**src/rtl/sat_engine_ctrl.sv**
```systemverilog
`default_nettype none
// ============================================================================
// Module   : sat_engine_ctrl
// Purpose  : Sequencing FSM for the Sat Engine variable state list: drives the
//            decide/imply/analyze/backtrack strobes and owns the decision level.
//            Optional analyze watchdog enabled by defining SAT_CTRL_WATCHDOG_EN.
// Revision : 1.0 - initial release
// ============================================================================
module sat_engine_ctrl #(
    parameter int WIDTH_LVL    = 16,
    parameter int IMPLY_SETTLE = 2,
    parameter int WIDTH_SETTLE = 2,
    parameter int ANALYZE_MAX  = 64
) (
    input  logic                 clk,
    input  logic                 rst,
    input  logic                 start_i,
    input  logic [WIDTH_LVL-1:0] load_lvl_i,
    output logic                 dec_req_o,
    input  logic                 dec_valid_i,
    input  logic                 dec_none_i,
    output logic                 apply_imply_o,
    input  logic                 find_imply_i,
    input  logic                 find_conflict_i,
    output logic                 apply_analyze_o,
    input  logic                 analyze_done_i,
    input  logic [WIDTH_LVL-1:0] max_lvl_i,
    output logic                 apply_bkt_o,
    output logic [WIDTH_LVL-1:0] bkt_lvl_o,
    output logic [WIDTH_LVL-1:0] cur_lvl_o,
    output logic                 done_o,
    output logic [1:0]           result_o,
    output logic                 busy_o
);

    typedef enum logic [2:0] {
        S_IDLE    = 3'd0,
        S_IMPLY   = 3'd1,
        S_DECIDE  = 3'd2,
        S_ANALYZE = 3'd3,
        S_BKT     = 3'd4,
        S_DONE    = 3'd5
    } state_t;

    localparam logic [1:0]              c_res_sat    = 2'b01;
    localparam logic [1:0]              c_res_unsat  = 2'b10;
    localparam logic [WIDTH_LVL-1:0]    c_lvl_max    = '1;
    localparam logic [WIDTH_SETTLE-1:0] c_quiet_last = WIDTH_SETTLE'(IMPLY_SETTLE - 1);

`ifdef SAT_CTRL_WATCHDOG_EN
    localparam logic [1:0]         c_res_wdog = 2'b11;
    localparam int                 c_ana_w    = $clog2(ANALYZE_MAX + 1);
    localparam logic [c_ana_w-1:0] c_ana_last = c_ana_w'(ANALYZE_MAX - 1);
    logic [c_ana_w-1:0]            r_ana_cnt;
`endif

    // Quiet counter must be able to count up to IMPLY_SETTLE-1.
    if (IMPLY_SETTLE < 1 || ANALYZE_MAX < 1 ||
        (1 << WIDTH_SETTLE) <= (IMPLY_SETTLE - 1)) begin : g_bad_cfg
        $error("sat_engine_ctrl: invalid parameter set");
    end

    state_t                  r_state;
    logic [WIDTH_SETTLE-1:0] r_quiet;
    logic [WIDTH_LVL-1:0]    r_cur_lvl;
    logic [WIDTH_LVL-1:0]    r_bkt_lvl;
    logic [1:0]              r_result;
    logic                    r_dec_req;
    logic                    r_imply;
    logic                    r_analyze;
    logic                    r_bkt;
    logic                    r_done;
    logic                    r_busy;

    // Strobes are registered from the state being entered, so each one is
    // high exactly while the FSM sits in its state.
    always_ff @(posedge clk or posedge rst) begin
        if (rst) begin
            r_state   <= S_IDLE;
            r_quiet   <= '0;
            r_cur_lvl <= '0;
            r_bkt_lvl <= '0;
            r_result  <= 2'b00;
            r_dec_req <= 1'b0;
            r_imply   <= 1'b0;
            r_analyze <= 1'b0;
            r_bkt     <= 1'b0;
            r_done    <= 1'b0;
            r_busy    <= 1'b0;
`ifdef SAT_CTRL_WATCHDOG_EN
            r_ana_cnt <= '0;
`endif
        end else begin
            r_dec_req <= 1'b0;
            r_imply   <= 1'b0;
            r_analyze <= 1'b0;
            r_bkt     <= 1'b0;
            r_done    <= 1'b0;
            r_busy    <= 1'b1;
            case (r_state)
                S_IDLE: begin
                    r_busy <= start_i;
                    if (start_i) begin
                        r_cur_lvl <= load_lvl_i;
                        r_result  <= 2'b00;
                        r_quiet   <= '0;
                        r_imply   <= 1'b1;
                        r_state   <= S_IMPLY;
                    end
                end
                S_IMPLY: begin
                    if (find_conflict_i && (r_cur_lvl == '0)) begin
                        r_result <= c_res_unsat;
                        r_done   <= 1'b1;
                        r_state  <= S_DONE;
                    end else if (find_conflict_i) begin
                        r_analyze <= 1'b1;
                        r_state   <= S_ANALYZE;
`ifdef SAT_CTRL_WATCHDOG_EN
                        r_ana_cnt <= '0;
`endif
                    end else if (find_imply_i) begin
                        r_quiet <= '0;
                        r_imply <= 1'b1;
                    end else if (r_quiet == c_quiet_last) begin
                        r_quiet   <= '0;
                        r_dec_req <= 1'b1;
                        r_state   <= S_DECIDE;
                    end else begin
                        r_quiet <= r_quiet + 1'b1;
                        r_imply <= 1'b1;
                    end
                end
                S_DECIDE: begin
                    if (dec_none_i) begin
                        r_result <= c_res_sat;
                        r_done   <= 1'b1;
                        r_state  <= S_DONE;
                    end else if (dec_valid_i) begin
                        if (r_cur_lvl != c_lvl_max) begin
                            r_cur_lvl <= r_cur_lvl + 1'b1;
                        end
                        r_quiet <= '0;
                        r_imply <= 1'b1;
                        r_state <= S_IMPLY;
                    end else begin
                        r_dec_req <= 1'b1;
                    end
                end
                S_ANALYZE: begin
                    if (analyze_done_i) begin
                        r_bkt_lvl <= max_lvl_i;
                        r_bkt     <= 1'b1;
                        r_state   <= S_BKT;
`ifdef SAT_CTRL_WATCHDOG_EN
                    end else if (r_ana_cnt == c_ana_last) begin
                        r_result <= c_res_wdog;
                        r_done   <= 1'b1;
                        r_state  <= S_DONE;
                    end else begin
                        r_ana_cnt <= r_ana_cnt + 1'b1;
                        r_analyze <= 1'b1;
                    end
`else
                    end else begin
                        r_analyze <= 1'b1;
                    end
`endif
                end
                S_BKT: begin
                    // A backtrack to level 0 is still issued; UNSAT shows up on
                    // the next conflict seen at level 0.
                    r_cur_lvl <= r_bkt_lvl;
                    r_quiet   <= '0;
                    r_imply   <= 1'b1;
                    r_state   <= S_IMPLY;
                end
                S_DONE: begin
                    r_busy  <= 1'b0;
                    r_state <= S_IDLE;
                end
                default: begin
                    r_busy  <= 1'b0;
                    r_state <= S_IDLE;
                end
            endcase
        end
    end

    assign dec_req_o       = r_dec_req;
    assign apply_imply_o   = r_imply;
    assign apply_analyze_o = r_analyze;
    assign apply_bkt_o     = r_bkt;
    assign bkt_lvl_o       = r_bkt_lvl;
    assign cur_lvl_o       = r_cur_lvl;
    assign done_o          = r_done;
    assign result_o        = r_result;
    assign busy_o          = r_busy;

endmodule
`default_nettype wire

```
**config.mk**
```make
export PLATFORM = ihp-sg13g2
export DESIGN_NAME = sat_engine_ctrl
export DESIGN_NICKNAME = d
export VERILOG_FILES = /design/src/rtl/sat_engine_ctrl.sv
export SDC_FILE = /design/constraint.sdc
export NUM_CORES = 1
export LEC_CHECK = 0
export BUFFER_PORTS_ARGS = -buffer_cell sg13g2_buf_4
export CAP_MARGIN = 20
export CORE_AREA = 18 18 136 139
export DETAILED_ROUTE_END_ITERATION = 16
export DIE_AREA = 0 0 154 157
export GPL_ROUTABILITY_DRIVEN = 0
export GPL_TIMING_DRIVEN = 0
export PLACE_DENSITY = 0.6
export SLEW_MARGIN = 30
export SYNTH_ARGS = -nofsm -noshare
export SYNTH_HDL_FRONTEND = slang
export SYNTH_SLANG_ARGS = --single-unit
```
**constraint.sdc**
```tcl
create_clock -name clk -period 3.6 [get_ports clk]
set_input_delay 0.72 -clock clk [delete_from_list [all_inputs] [get_ports clk]]
set_output_delay 0.72 -clock clk [all_outputs]
set_load 0.01 [all_outputs]
```
==> impl_metrics.py, run 1 <==
metrics = {
    "outcome": {
        "outcome": "complete, no violations",
    },
    "die": {
        "die_area_sq_um": 24200,
        "taps": 0,
        "start_util_pct": 34.4,
        "die_h_um": 157,
        "placementRows": 31,
        "coreArea_sq_um": 13800,
        "io-pin-count": 80,
        "die_w_um": 154,
    },
    "place": {
        "dpl.cell_count": 391,
        "preCtsSetupSlack_ns": 1.65,
        "placed_cell_area_sq_um": 6030,
        "port_buffers": 79,
        "dp_hpwl_um": 9870,
    },
    "detailed_routing": {
        "vias": 2599,
        "drtIter0Drc": 178,
        "routed_wl_um": 12200,
        "drt.antenna.violating_nets": 0,
        "wire_per_inst_um": 30.4,
        "vias_per_cell": 6.45,
        "wirelength_metal2_um": 5950,
        "metal3_length_um": 5650,
        "drc": 0,
        "wl_metal4_um": 635,
        "drt_pass1_iterations": 4,
    },
    "grt": {
        "grt_pass1_wl_um": 18700,
        "grt_overflow": 0,
        "grt_pass1_vias": 2735,
        "grt_antenna_before_repair": 0,
        "track_usage_pct": 7.08,
        "grt_max_degree": 9,
    },
    "yosys": {
        "seq_area_frac_synth_pct": 46.6,
        "yosys.area.top_type": "dfrbpq_1",
        "synthCells": 292,
        "ys_types": 29,
        "synth_area_sq_um": 4740,
        "synth_seq_cells": 45,
        "synthTopCellsByArea": "dfrbpq_1 47%, mux2_1 6.9%, a221oi_1 4.9%",
        "yosysTopAreaCellShare_pct": 46.6,
        "ys_warn_count": 1,
        "syn_nets": 332,
        "synth_area_per_cell_sq_um": 16.2,
    },
    "hold_path": {
        "hp-class": "reg -> reg",
    },
    "critical_path": {
        "worstPathMaxFanout": 8,
        "cp-start-kind": "flip-flop",
        "end_kind": "flip-flop",
        "arrival_ns": 1.85,
        "r2r_slack_ns": 1.82,
        "cp.required_ns": 3.67,
        "critical_path_class": "reg -> reg",
    },
    "clocking": {
        "cts_tree": "done",
        "cts_buffers": 9,
        "hold_buffers": 0,
        "clock_sinks": 45,
        "root_buffer": "buf_4",
        "cts_buffer_depth": 2,
        "post-cts-setup-buffer-count": 0,
        "clk_latency_ns": 0.24,
        "htreeDepth": 3,
        "ctsResizeCount": 0,
        "clk_pin_slew_ns": 0.05,
    },
    "timing": {
        "layout_min_cycle_time_ns": 1.78,
        "slew_headroom_pct": 88.5,
        "hold_viol": 0,
        "whs_ns": 0.280,
        "setup_tns_ns": 0,
        "setup_viol": 0,
        "rsz0062_at_grt": "false",
        "fin_crit_sh_pct": 49.3,
        "slew_violations": 0,
        "worst_slack_ns": 1.82,
        "max_freq_mhz": 563,
        "fin_skew_ns": 0.0106,
        "drv_fanout": 0,
        "worst_pin_slew_ns": 0.288,
    },
    "power_and_ir_drop": {
        "sw_frac_of_total_pct": 31.0,
        "switchingPower_mw": 0.688,
        "cellPowerDensity_nw_per_um2": 360,
        "pwr-share-seq_pct": 51.2,
        "worst_ir_drop_vdd_mv": 4.37,
        "p_clk_share_pct": 9.5,
        "power.leakage_nw": 515,
        "fin_total_pwr_mw": 2.22,
        "intPower_mw": 1.53,
        "pwr-share-comb_pct": 39.3,
    },
    "finish": {
        "areaGrowthSynthToFinish_pct": 30.4,
        "antenna_cells": 0,
        "final_cells": 403,
        "drive_gt1_share_pct": 24.6,
        "nNetsFinal": 442,
        "num-fill-cells": 823,
        "fin_area_sq_um": 6170,
        "postLayoutCoreUtil_pct": 44.8,
    },
    "flow_run": {
        "cap_violations": 0,
    },
}
[critical path, cell delays in order, from the launching register on]
cell,delay (ns)
dfrbpq_1,0.29
nand3_1,0.30
nor3_2,0.31
buf_2,0.16
buf_1,0.19
nand3_1,0.16
a221oi_1,0.20
[per-layer routing]
metal / share of wire [%] / vias to the layer above / GRT usage (%)
Metal5: 0 / - / 0
Metal4: 5.2 / 0 / 0.253
Metal3: 46 / 73 / 11.1
Metal2: 49 / 1198 / 17.8
Metal1: - / 1328 / -
[cells in the mapped netlist, drive strengths merged]
| library cell | instances |
|---|---|
| a21o | 17 |
| a21oi | 13 |
| a221oi | 16 |
| a22oi | 16 |
| and2 | 7 |
| and3 | 4 |
| buf | 17 |
| dfrbpq | 45 |
| inv | 17 |
| mux2 | 18 |
| nand2 | 19 |
| nand2b | 11 |
| nand3 | 17 |
| nand3b | 3 |
| nand4 | 4 |
| nor2 | 16 |
| nor2b | 7 |
| nor3 | 11 |
| nor4 | 10 |
| o21ai | 17 |
| or2 | 3 |
| or3 | 2 |
| or4 | 1 |
| xor2 | 1 |
[sequential cells by signal, indices dropped and copies added (netlist names)]
signal	count
result_o	2
apply_imply_o	1
r_quiet	2
bkt_lvl_o	16
dec_req_o	1
apply_bkt_o	1
apply_analyze_o	1
done_o	1
busy_o	1
r_state	3
cur_lvl_o	16
[cells by family after synthesis]
| logic type | after synthesis | share of synthesized area, % |
|---|---|---|
| AOI/OAI and AO/OA | 79 | 18.9 |
| and+or+nand+nor | 115 | 22.4 |
| DFF | 45 | 46.6 |
| buffers and inverters | 34 | 4.98 |
| xor gates and xnor gates | 1 | 0.307 |
| muxes | 18 | 6.90 |
[worst paths after layout]
check | from | endpoint | cells past startpoint
setup / recovery | cur_lvl_o[0]$_DFFE_PP0P_ | cur_lvl_o[13]$_DFFE_PP0P_ | 6
hold / removal | r_quiet[1]$_DFFE_PP0P_ | r_quiet[1]$_DFFE_PP0P_ | 2
setup reg to reg | cur_lvl_o[0]$_DFFE_PP0P_ | cur_lvl_o[13]$_DFFE_PP0P_ | 6
hold reg to reg | r_quiet[1]$_DFFE_PP0P_ | r_quiet[1]$_DFFE_PP0P_ | 2
max in group asynchronous | rst | cur_lvl_o[13]$_DFFE_PP0P_ | 4
min in group asynchronous | rst | cur_lvl_o[8]$_DFFE_PP0P_ | 3
[cell usage in the layout, fill, tap and decap left out]
| cell type | instances |
|---|---|
| a22oi_1 | 16 |
| nor3_1 | 10 |
| or4_1 | 1 |
| inv_1 | 20 |
| a21oi_1 | 13 |
| nand3b_1 | 3 |
| nand2b_1 | 10 |
| dfrbpq_1 | 45 |
| nand3_1 | 17 |
| nor4_1 | 10 |
| a221oi_1 | 16 |
| nand4_1 | 4 |
| nand2_1 | 19 |
| or2_1 | 3 |
| nor3_2 | 1 |
| nor2_2 | 1 |
| buf_1 | 29 |
| buf_2 | 7 |
| nand2b_2 | 1 |
| o21ai_1 | 17 |
| buf_4 | 89 |
| or3_1 | 2 |
| mux2_1 | 18 |
| xor2_1 | 1 |
| and3_1 | 4 |
| nor2b_1 | 7 |
| a21o_1 | 17 |
| nor2_1 | 15 |
| and2_1 | 7 |
[cell type report]
cell class	instances	area, sq um	area share (%)
Multi-Input combinational cell	213	2300	37.2
Sequential cell	45	2200	35.7
Timing Repair Buffer	99	1290	20.9
Buffer	17	143	2.32
Clock buffer	9	131	2.12
Inverter	17	92.5	1.50
Clock inverter	3	16.3	0.264
[power groups by stage]
stage	combinational, mW	clock, mW	sequential (mW)
finish	0.874	0.210	1.14
global route	0.954	0.238	1.17
CTS	0.877	0.214	1.14
detailed placement	0.874	0	1.15
global placement	0.849	0	1.15
floorplan	0.438	0	1.13
Note: power is estimated with default switching activity, not from simulation.
==> inputs of run 2 (changes only) <==
Settings changed: PLACE_DENSITY 0.6 to 0.62.
Clock period 3.6 ns to 1.5 ns, I/O delays scaled along.
==> impl_metrics.py, run 2 (synthesis gave the netlist of run 1 again) <==
metrics = {
    "outcome": {
        "outcome": "complete, no violations",
    },
    "grt": {
        "grt_max_degree": 9,
        "grt_overflow": 0,
        "grt_antenna_before_repair": 0,
        "grt_pass1_vias": 2789,
        "grt_pass1_wl_um": 18800,
        "track_usage_pct": 7.10,
    },
    "power_and_ir_drop": {
        "worst_ir_drop_vdd_mv": 19.2,
        "cellPowerDensity_nw_per_um2": 858,
        "power.leakage_nw": 502,
    },
    "detailed_routing": {
        "vias": 2669,
        "drc": 0,
        "drt.antenna.violating_nets": 0,
        "routed_wl_um": 12300,
        "drt_pass1_iterations": 4,
        "drtIter0Drc": 182,
        "vias_per_cell": 6.51,
        "wire_per_inst_um": 30.1,
    },
    "timing": {
        "slew_headroom_pct": 89.6,
        "rsz0062_at_grt": "true",
        "worst_slack_ns": 0.0843,
        "fin_crit_sh_pct": 94.4,
        "slew_violations": 0,
        "setup_viol": 0,
        "hold_viol": 0,
        "worst_pin_slew_ns": 0.261,
        "drv_fanout": 0,
        "max_freq_mhz": 706,
        "fin_skew_ns": 0.00641,
        "layout_min_cycle_time_ns": 1.42,
    },
    "place": {
        "placed_cell_area_sq_um": 6030,
        "dpl.cell_count": 391,
        "dp_hpwl_um": 9860,
        "port_buffers": 79,
        "preCtsSetupSlack_ns": -0.158,
    },
    "flow_run": {
        "cap_violations": 0,
    },
    "clocking": {
        "clk_pin_slew_ns": 0.05,
        "root_buffer": "buf_4",
        "htreeDepth": 3,
        "hold_buffers": 0,
        "cts_buffers": 9,
        "clk_latency_ns": 0.24,
        "clock_sinks": 45,
        "cts_buffer_depth": 2,
        "cts_tree": "done",
    },
    "finish": {
        "num-fill-cells": 861,
        "final_cells": 410,
        "postLayoutCoreUtil_pct": 45.6,
        "antenna_cells": 0,
        "fin_area_sq_um": 6280,
        "register_area_sq_um": 2210,
        "mostFrequentLayoutCell": "buf_4",
        "multi_input_area_sq_um": 2320,
        "layout_common_cells": "91 x buf_4, 42 x dfrbpq_1, 26 x buf_1",
        "nNetsFinal": 449,
        "drive_gt1_share_pct": 28.5,
        "areaGrowthSynthToFinish_pct": 32.6,
    },
    "hold_path": {
        "hp-class": "in -> reg",
    },
    "critical_path": {
        "critical_path_class": "reg -> reg",
        "cp-start-kind": "flip-flop",
        "end_kind": "flip-flop",
        "cp.required_ns": 1.62,
        "worstPathMaxFanout": 8,
        "arrival_ns": 1.54,
    },
    "die": {
        "start_util_pct": 34.4,
        "io-pin-count": 80,
        "coreArea_sq_um": 13800,
        "die_area_sq_um": 24200,
        "taps": 0,
        "die_h_um": 157,
        "placementRows": 31,
        "die_w_um": 154,
    },
}
[run 2: cell types whose count changed in the layout (fill, tap and decap cells not counted), moves of 2 or more]
cell,change
buf_4,+2
buf_1,-3
buf_2,+8
dfrbpq_2,+3
dfrbpq_1,-3
[run 2: area by class of cell]
cell class                 count  area share (%)
buffer                        17            2.28
multi-input combinational    213            36.9
clock inverter                 3           0.260
clock buffer                   9            2.08
sequential                    45            35.2
inverter                      17            1.50
timing repair buffer         106            21.8
[run 2: report_power, final]
| part | total (mW) | internal (mW) | switching (mW) |
|---|---|---|---|
| Sequential | 2.73 | 2.36 | 0.370 |
| Combinational | 2.16 | 1.14 | 1.02 |
| Clock | 0.495 | 0.226 | 0.269 |
| Total | 5.39 | 3.73 | 1.66 |
[run 2: stage by stage]
stage	TNS, ns	hold slack [ns]	power (mW)
5_1_grt	-0.0112	0.220	5.73
6_report	0	0.248	5.39
4_1_cts	0	0.236	5.37
3_3_place_gp	-6.93	0.255	4.78
2_1_floorplan	0	0.246	3.77
3_5_place_dp	-1.57	0.266	4.85
[run 2: worst max-delay path, stage by stage (launching register included)]
cell and delay [ns]:
dfrbpq_1 0.29, nand3_1 0.16, buf_1 0.15, nor3_1 0.23
nand3b_1 0.15, a221oi_1 0.20, a21o_1 0.11
[run 2: repair_timing]
item | 4_1_cts | 5_1_grt
setup endpoints to repair | 21 | 26
setup buffers | 5 | 2
resized for setup | 6 | 14
pin swaps | 4 | 3
[run 2: metal layers]
| layer | wire (um) | global-route usage (%) |
|---|---|---|
| Metal5 | 5 | 0 |
| Metal4 | 401 | 0.0389 |
| Metal3 | 5680 | 11.2 |
| Metal2 | 6260 | 18.0 |
[run 2: final timing paths]
path	start	end	slack [ns]	depth (start not counted)
worst max-delay path	cur_lvl_o[0]$_DFFE_PP0P_	cur_lvl_o[7]$_DFFE_PP0P_	0.08	6
min in group asynchronous	rst	cur_lvl_o[7]$_DFFE_PP0P_	0.46	3
worst min-delay path	max_lvl_i[1]	bkt_lvl_o[1]$_DFFE_PP0P_	0.25	2
worst max register to register	cur_lvl_o[0]$_DFFE_PP0P_	cur_lvl_o[7]$_DFFE_PP0P_	0.08	6
worst min register to register	r_quiet[1]$_DFFE_PP0P_	r_quiet[1]$_DFFE_PP0P_	0.28	2
max in group asynchronous	rst	bkt_lvl_o[0]$_DFFE_PP0P_	0.47	5
==> inputs of run 3 (changes only) <==
Settings changed: PLACE_DENSITY 0.62 to default.
Clock period 1.5 ns to 1.4 ns, I/O delays scaled along.
==> impl_metrics.py, run 3 (synthesis gave the netlist of run 1 again) <==
metrics = {
    "detailed_routing": {
        "drt.antenna.violating_nets": 0,
        "vias": 2724,
        "drc": 0,
        "drt_pass1_iterations": 4,
        "drtIter0Drc": 176,
        "routed_wl_um": 12500,
        "wire_per_inst_um": 29.6,
        "vias_per_cell": 6.47,
    },
    "critical_path": {
        "critical_path_class": "reg -> reg",
        "cp.required_ns": 1.53,
        "critPathMaxStageDelay_ns": 0.23,
        "end_kind": "flip-flop",
        "arrival_ns": 1.48,
        "cp-start-kind": "flip-flop",
        "critical_path.top_delay_family": "simple AND/OR/NAND/NOR gates",
        "r2r_slack_ns": 0.05,
        "critical_path.slowest_cell": "dfrbpq_2",
        "worstPathMaxFanout": 8,
        "critPathBufInv": 2,
        "path_cells": "and3_1 -> and3_1 -> nand3_1 -> buf_4 -> buf_1 -> nand3_1 -> a21o_1",
    },
    "timing": {
        "fin_crit_sh_pct": 96.5,
        "slew_violations": 0,
        "worst_slack_ns": 0.0493,
        "setup_viol": 0,
        "worst_pin_slew_ns": 0.241,
        "setup_tns_ns": 0,
        "drv_fanout": 0,
        "layout_min_cycle_time_ns": 1.35,
        "max_freq_mhz": 740,
        "slew_headroom_pct": 90.4,
        "hold_viol": 0,
        "fin_skew_ns": 0.0103,
    },
    "flow_run": {
        "cap_violations": 0,
    },
    "clocking": {
        "clk_latency_ns": 0.24,
        "root_buffer": "buf_4",
        "clk_pin_slew_ns": 0.05,
        "cts_buffers": 9,
        "clock_sinks": 45,
        "hold_buffers": 0,
        "cts_tree": "done",
        "cts_buffer_depth": 2,
        "htreeDepth": 3,
    },
    "grt": {
        "grt_antenna_before_repair": 0,
        "grt_max_degree": 9,
        "grt_pass1_wl_um": 19000,
        "grt_overflow": 0,
        "track_usage_pct": 7.08,
        "grt_pass1_vias": 2765,
    },
    "finish": {
        "areaGrowthSynthToFinish_pct": 36.1,
        "multi_input_area_sq_um": 2340,
        "register_area_sq_um": 2220,
        "fin_area_sq_um": 6440,
        "antenna_cells": 0,
        "nNetsFinal": 460,
        "layout_common_cells": "96 x buf_4, 36 x dfrbpq_1, 31 x buf_1",
        "drive_gt1_share_pct": 31.8,
        "mostFrequentLayoutCell": "buf_4",
        "num-fill-cells": 846,
        "postLayoutCoreUtil_pct": 46.8,
    },
    "die": {
        "coreArea_sq_um": 13800,
        "placementRows": 31,
        "taps": 0,
        "die_area_sq_um": 24200,
        "io-pin-count": 80,
        "start_util_pct": 34.4,
        "die_w_um": 154,
        "die_h_um": 157,
    },
    "place": {
        "port_buffers": 79,
        "dp_hpwl_um": 9850,
        "preCtsSetupSlack_ns": -0.291,
        "placed_cell_area_sq_um": 6030,
    },
    "outcome": {
        "outcome": "complete, no violations",
    },
    "power_and_ir_drop": {
        "cellPowerDensity_nw_per_um2": 916,
        "worst_ir_drop_vdd_mv": 14.6,
        "power.leakage_nw": 494,
        "fin_total_pwr_mw": 5.90,
    },
    "hold_path": {
        "hp-class": "in -> reg",
    },
}
run 3: layout make-up:
class / count / share of cell area (%)
plain buffers: 16 / 2.28
clock buffers: 9 / 2.03
clock inverters: 3 / 0.253
inverters: 17 / 1.52
multi-input cells: 213 / 36.4
flip-flops and latches: 45 / 34.5
repair buffers: 118 / 23.1
run 3: layer usage:
metal   global-route usage (%)  part of all wire (%)  routed length, um
Metal2                    18.1                    51               6340
Metal3                    11.1                    45               5600
Metal5                       0                 0.056                  7
Metal4                  0.0194                   4.1                514
run 3: worst paths after layout:
| kind | from | to | cells past startpoint |
|---|---|---|---|
| worst min register to register | r_quiet[1]$_DFFE_PP0P_ | r_quiet[1]$_DFFE_PP0P_ | 2 |
| worst max-delay path | cur_lvl_o[10]$_DFFE_PP0P_ | cur_lvl_o[5]$_DFFE_PP0P_ | 7 |
| min in group asynchronous | rst | cur_lvl_o[15]$_DFFE_PP0P_ | 3 |
| max in group asynchronous | rst | bkt_lvl_o[1]$_DFFE_PP0P_ | 5 |
| worst max register to register | cur_lvl_o[10]$_DFFE_PP0P_ | cur_lvl_o[5]$_DFFE_PP0P_ | 7 |
| worst min-delay path | max_lvl_i[5] | bkt_lvl_o[5]$_DFFE_PP0P_ | 2 |
run 3: per-stage QoR:
stage                     hold slack (ns)  cells
after floorplan                     0.246    292
after global placement              0.254    371
after detailed placement            0.257    391
after CTS                           0.218    410
after global routing                0.212    421
final                               0.230    421
run 3: where the power goes:
part / internal [mW] / total, mW / switching (mW)
combinational: 1.28 / 2.42 / 1.14
sequential: 2.55 / 2.94 / 0.393
clock: 0.243 / 0.539 / 0.296
run 3: what timing repair did:
action                                  CTS  global route
setup buffers                             7            12
resized for setup                        14            26
pin swaps                                 5            11
endpoints found under the setup margin   22            25
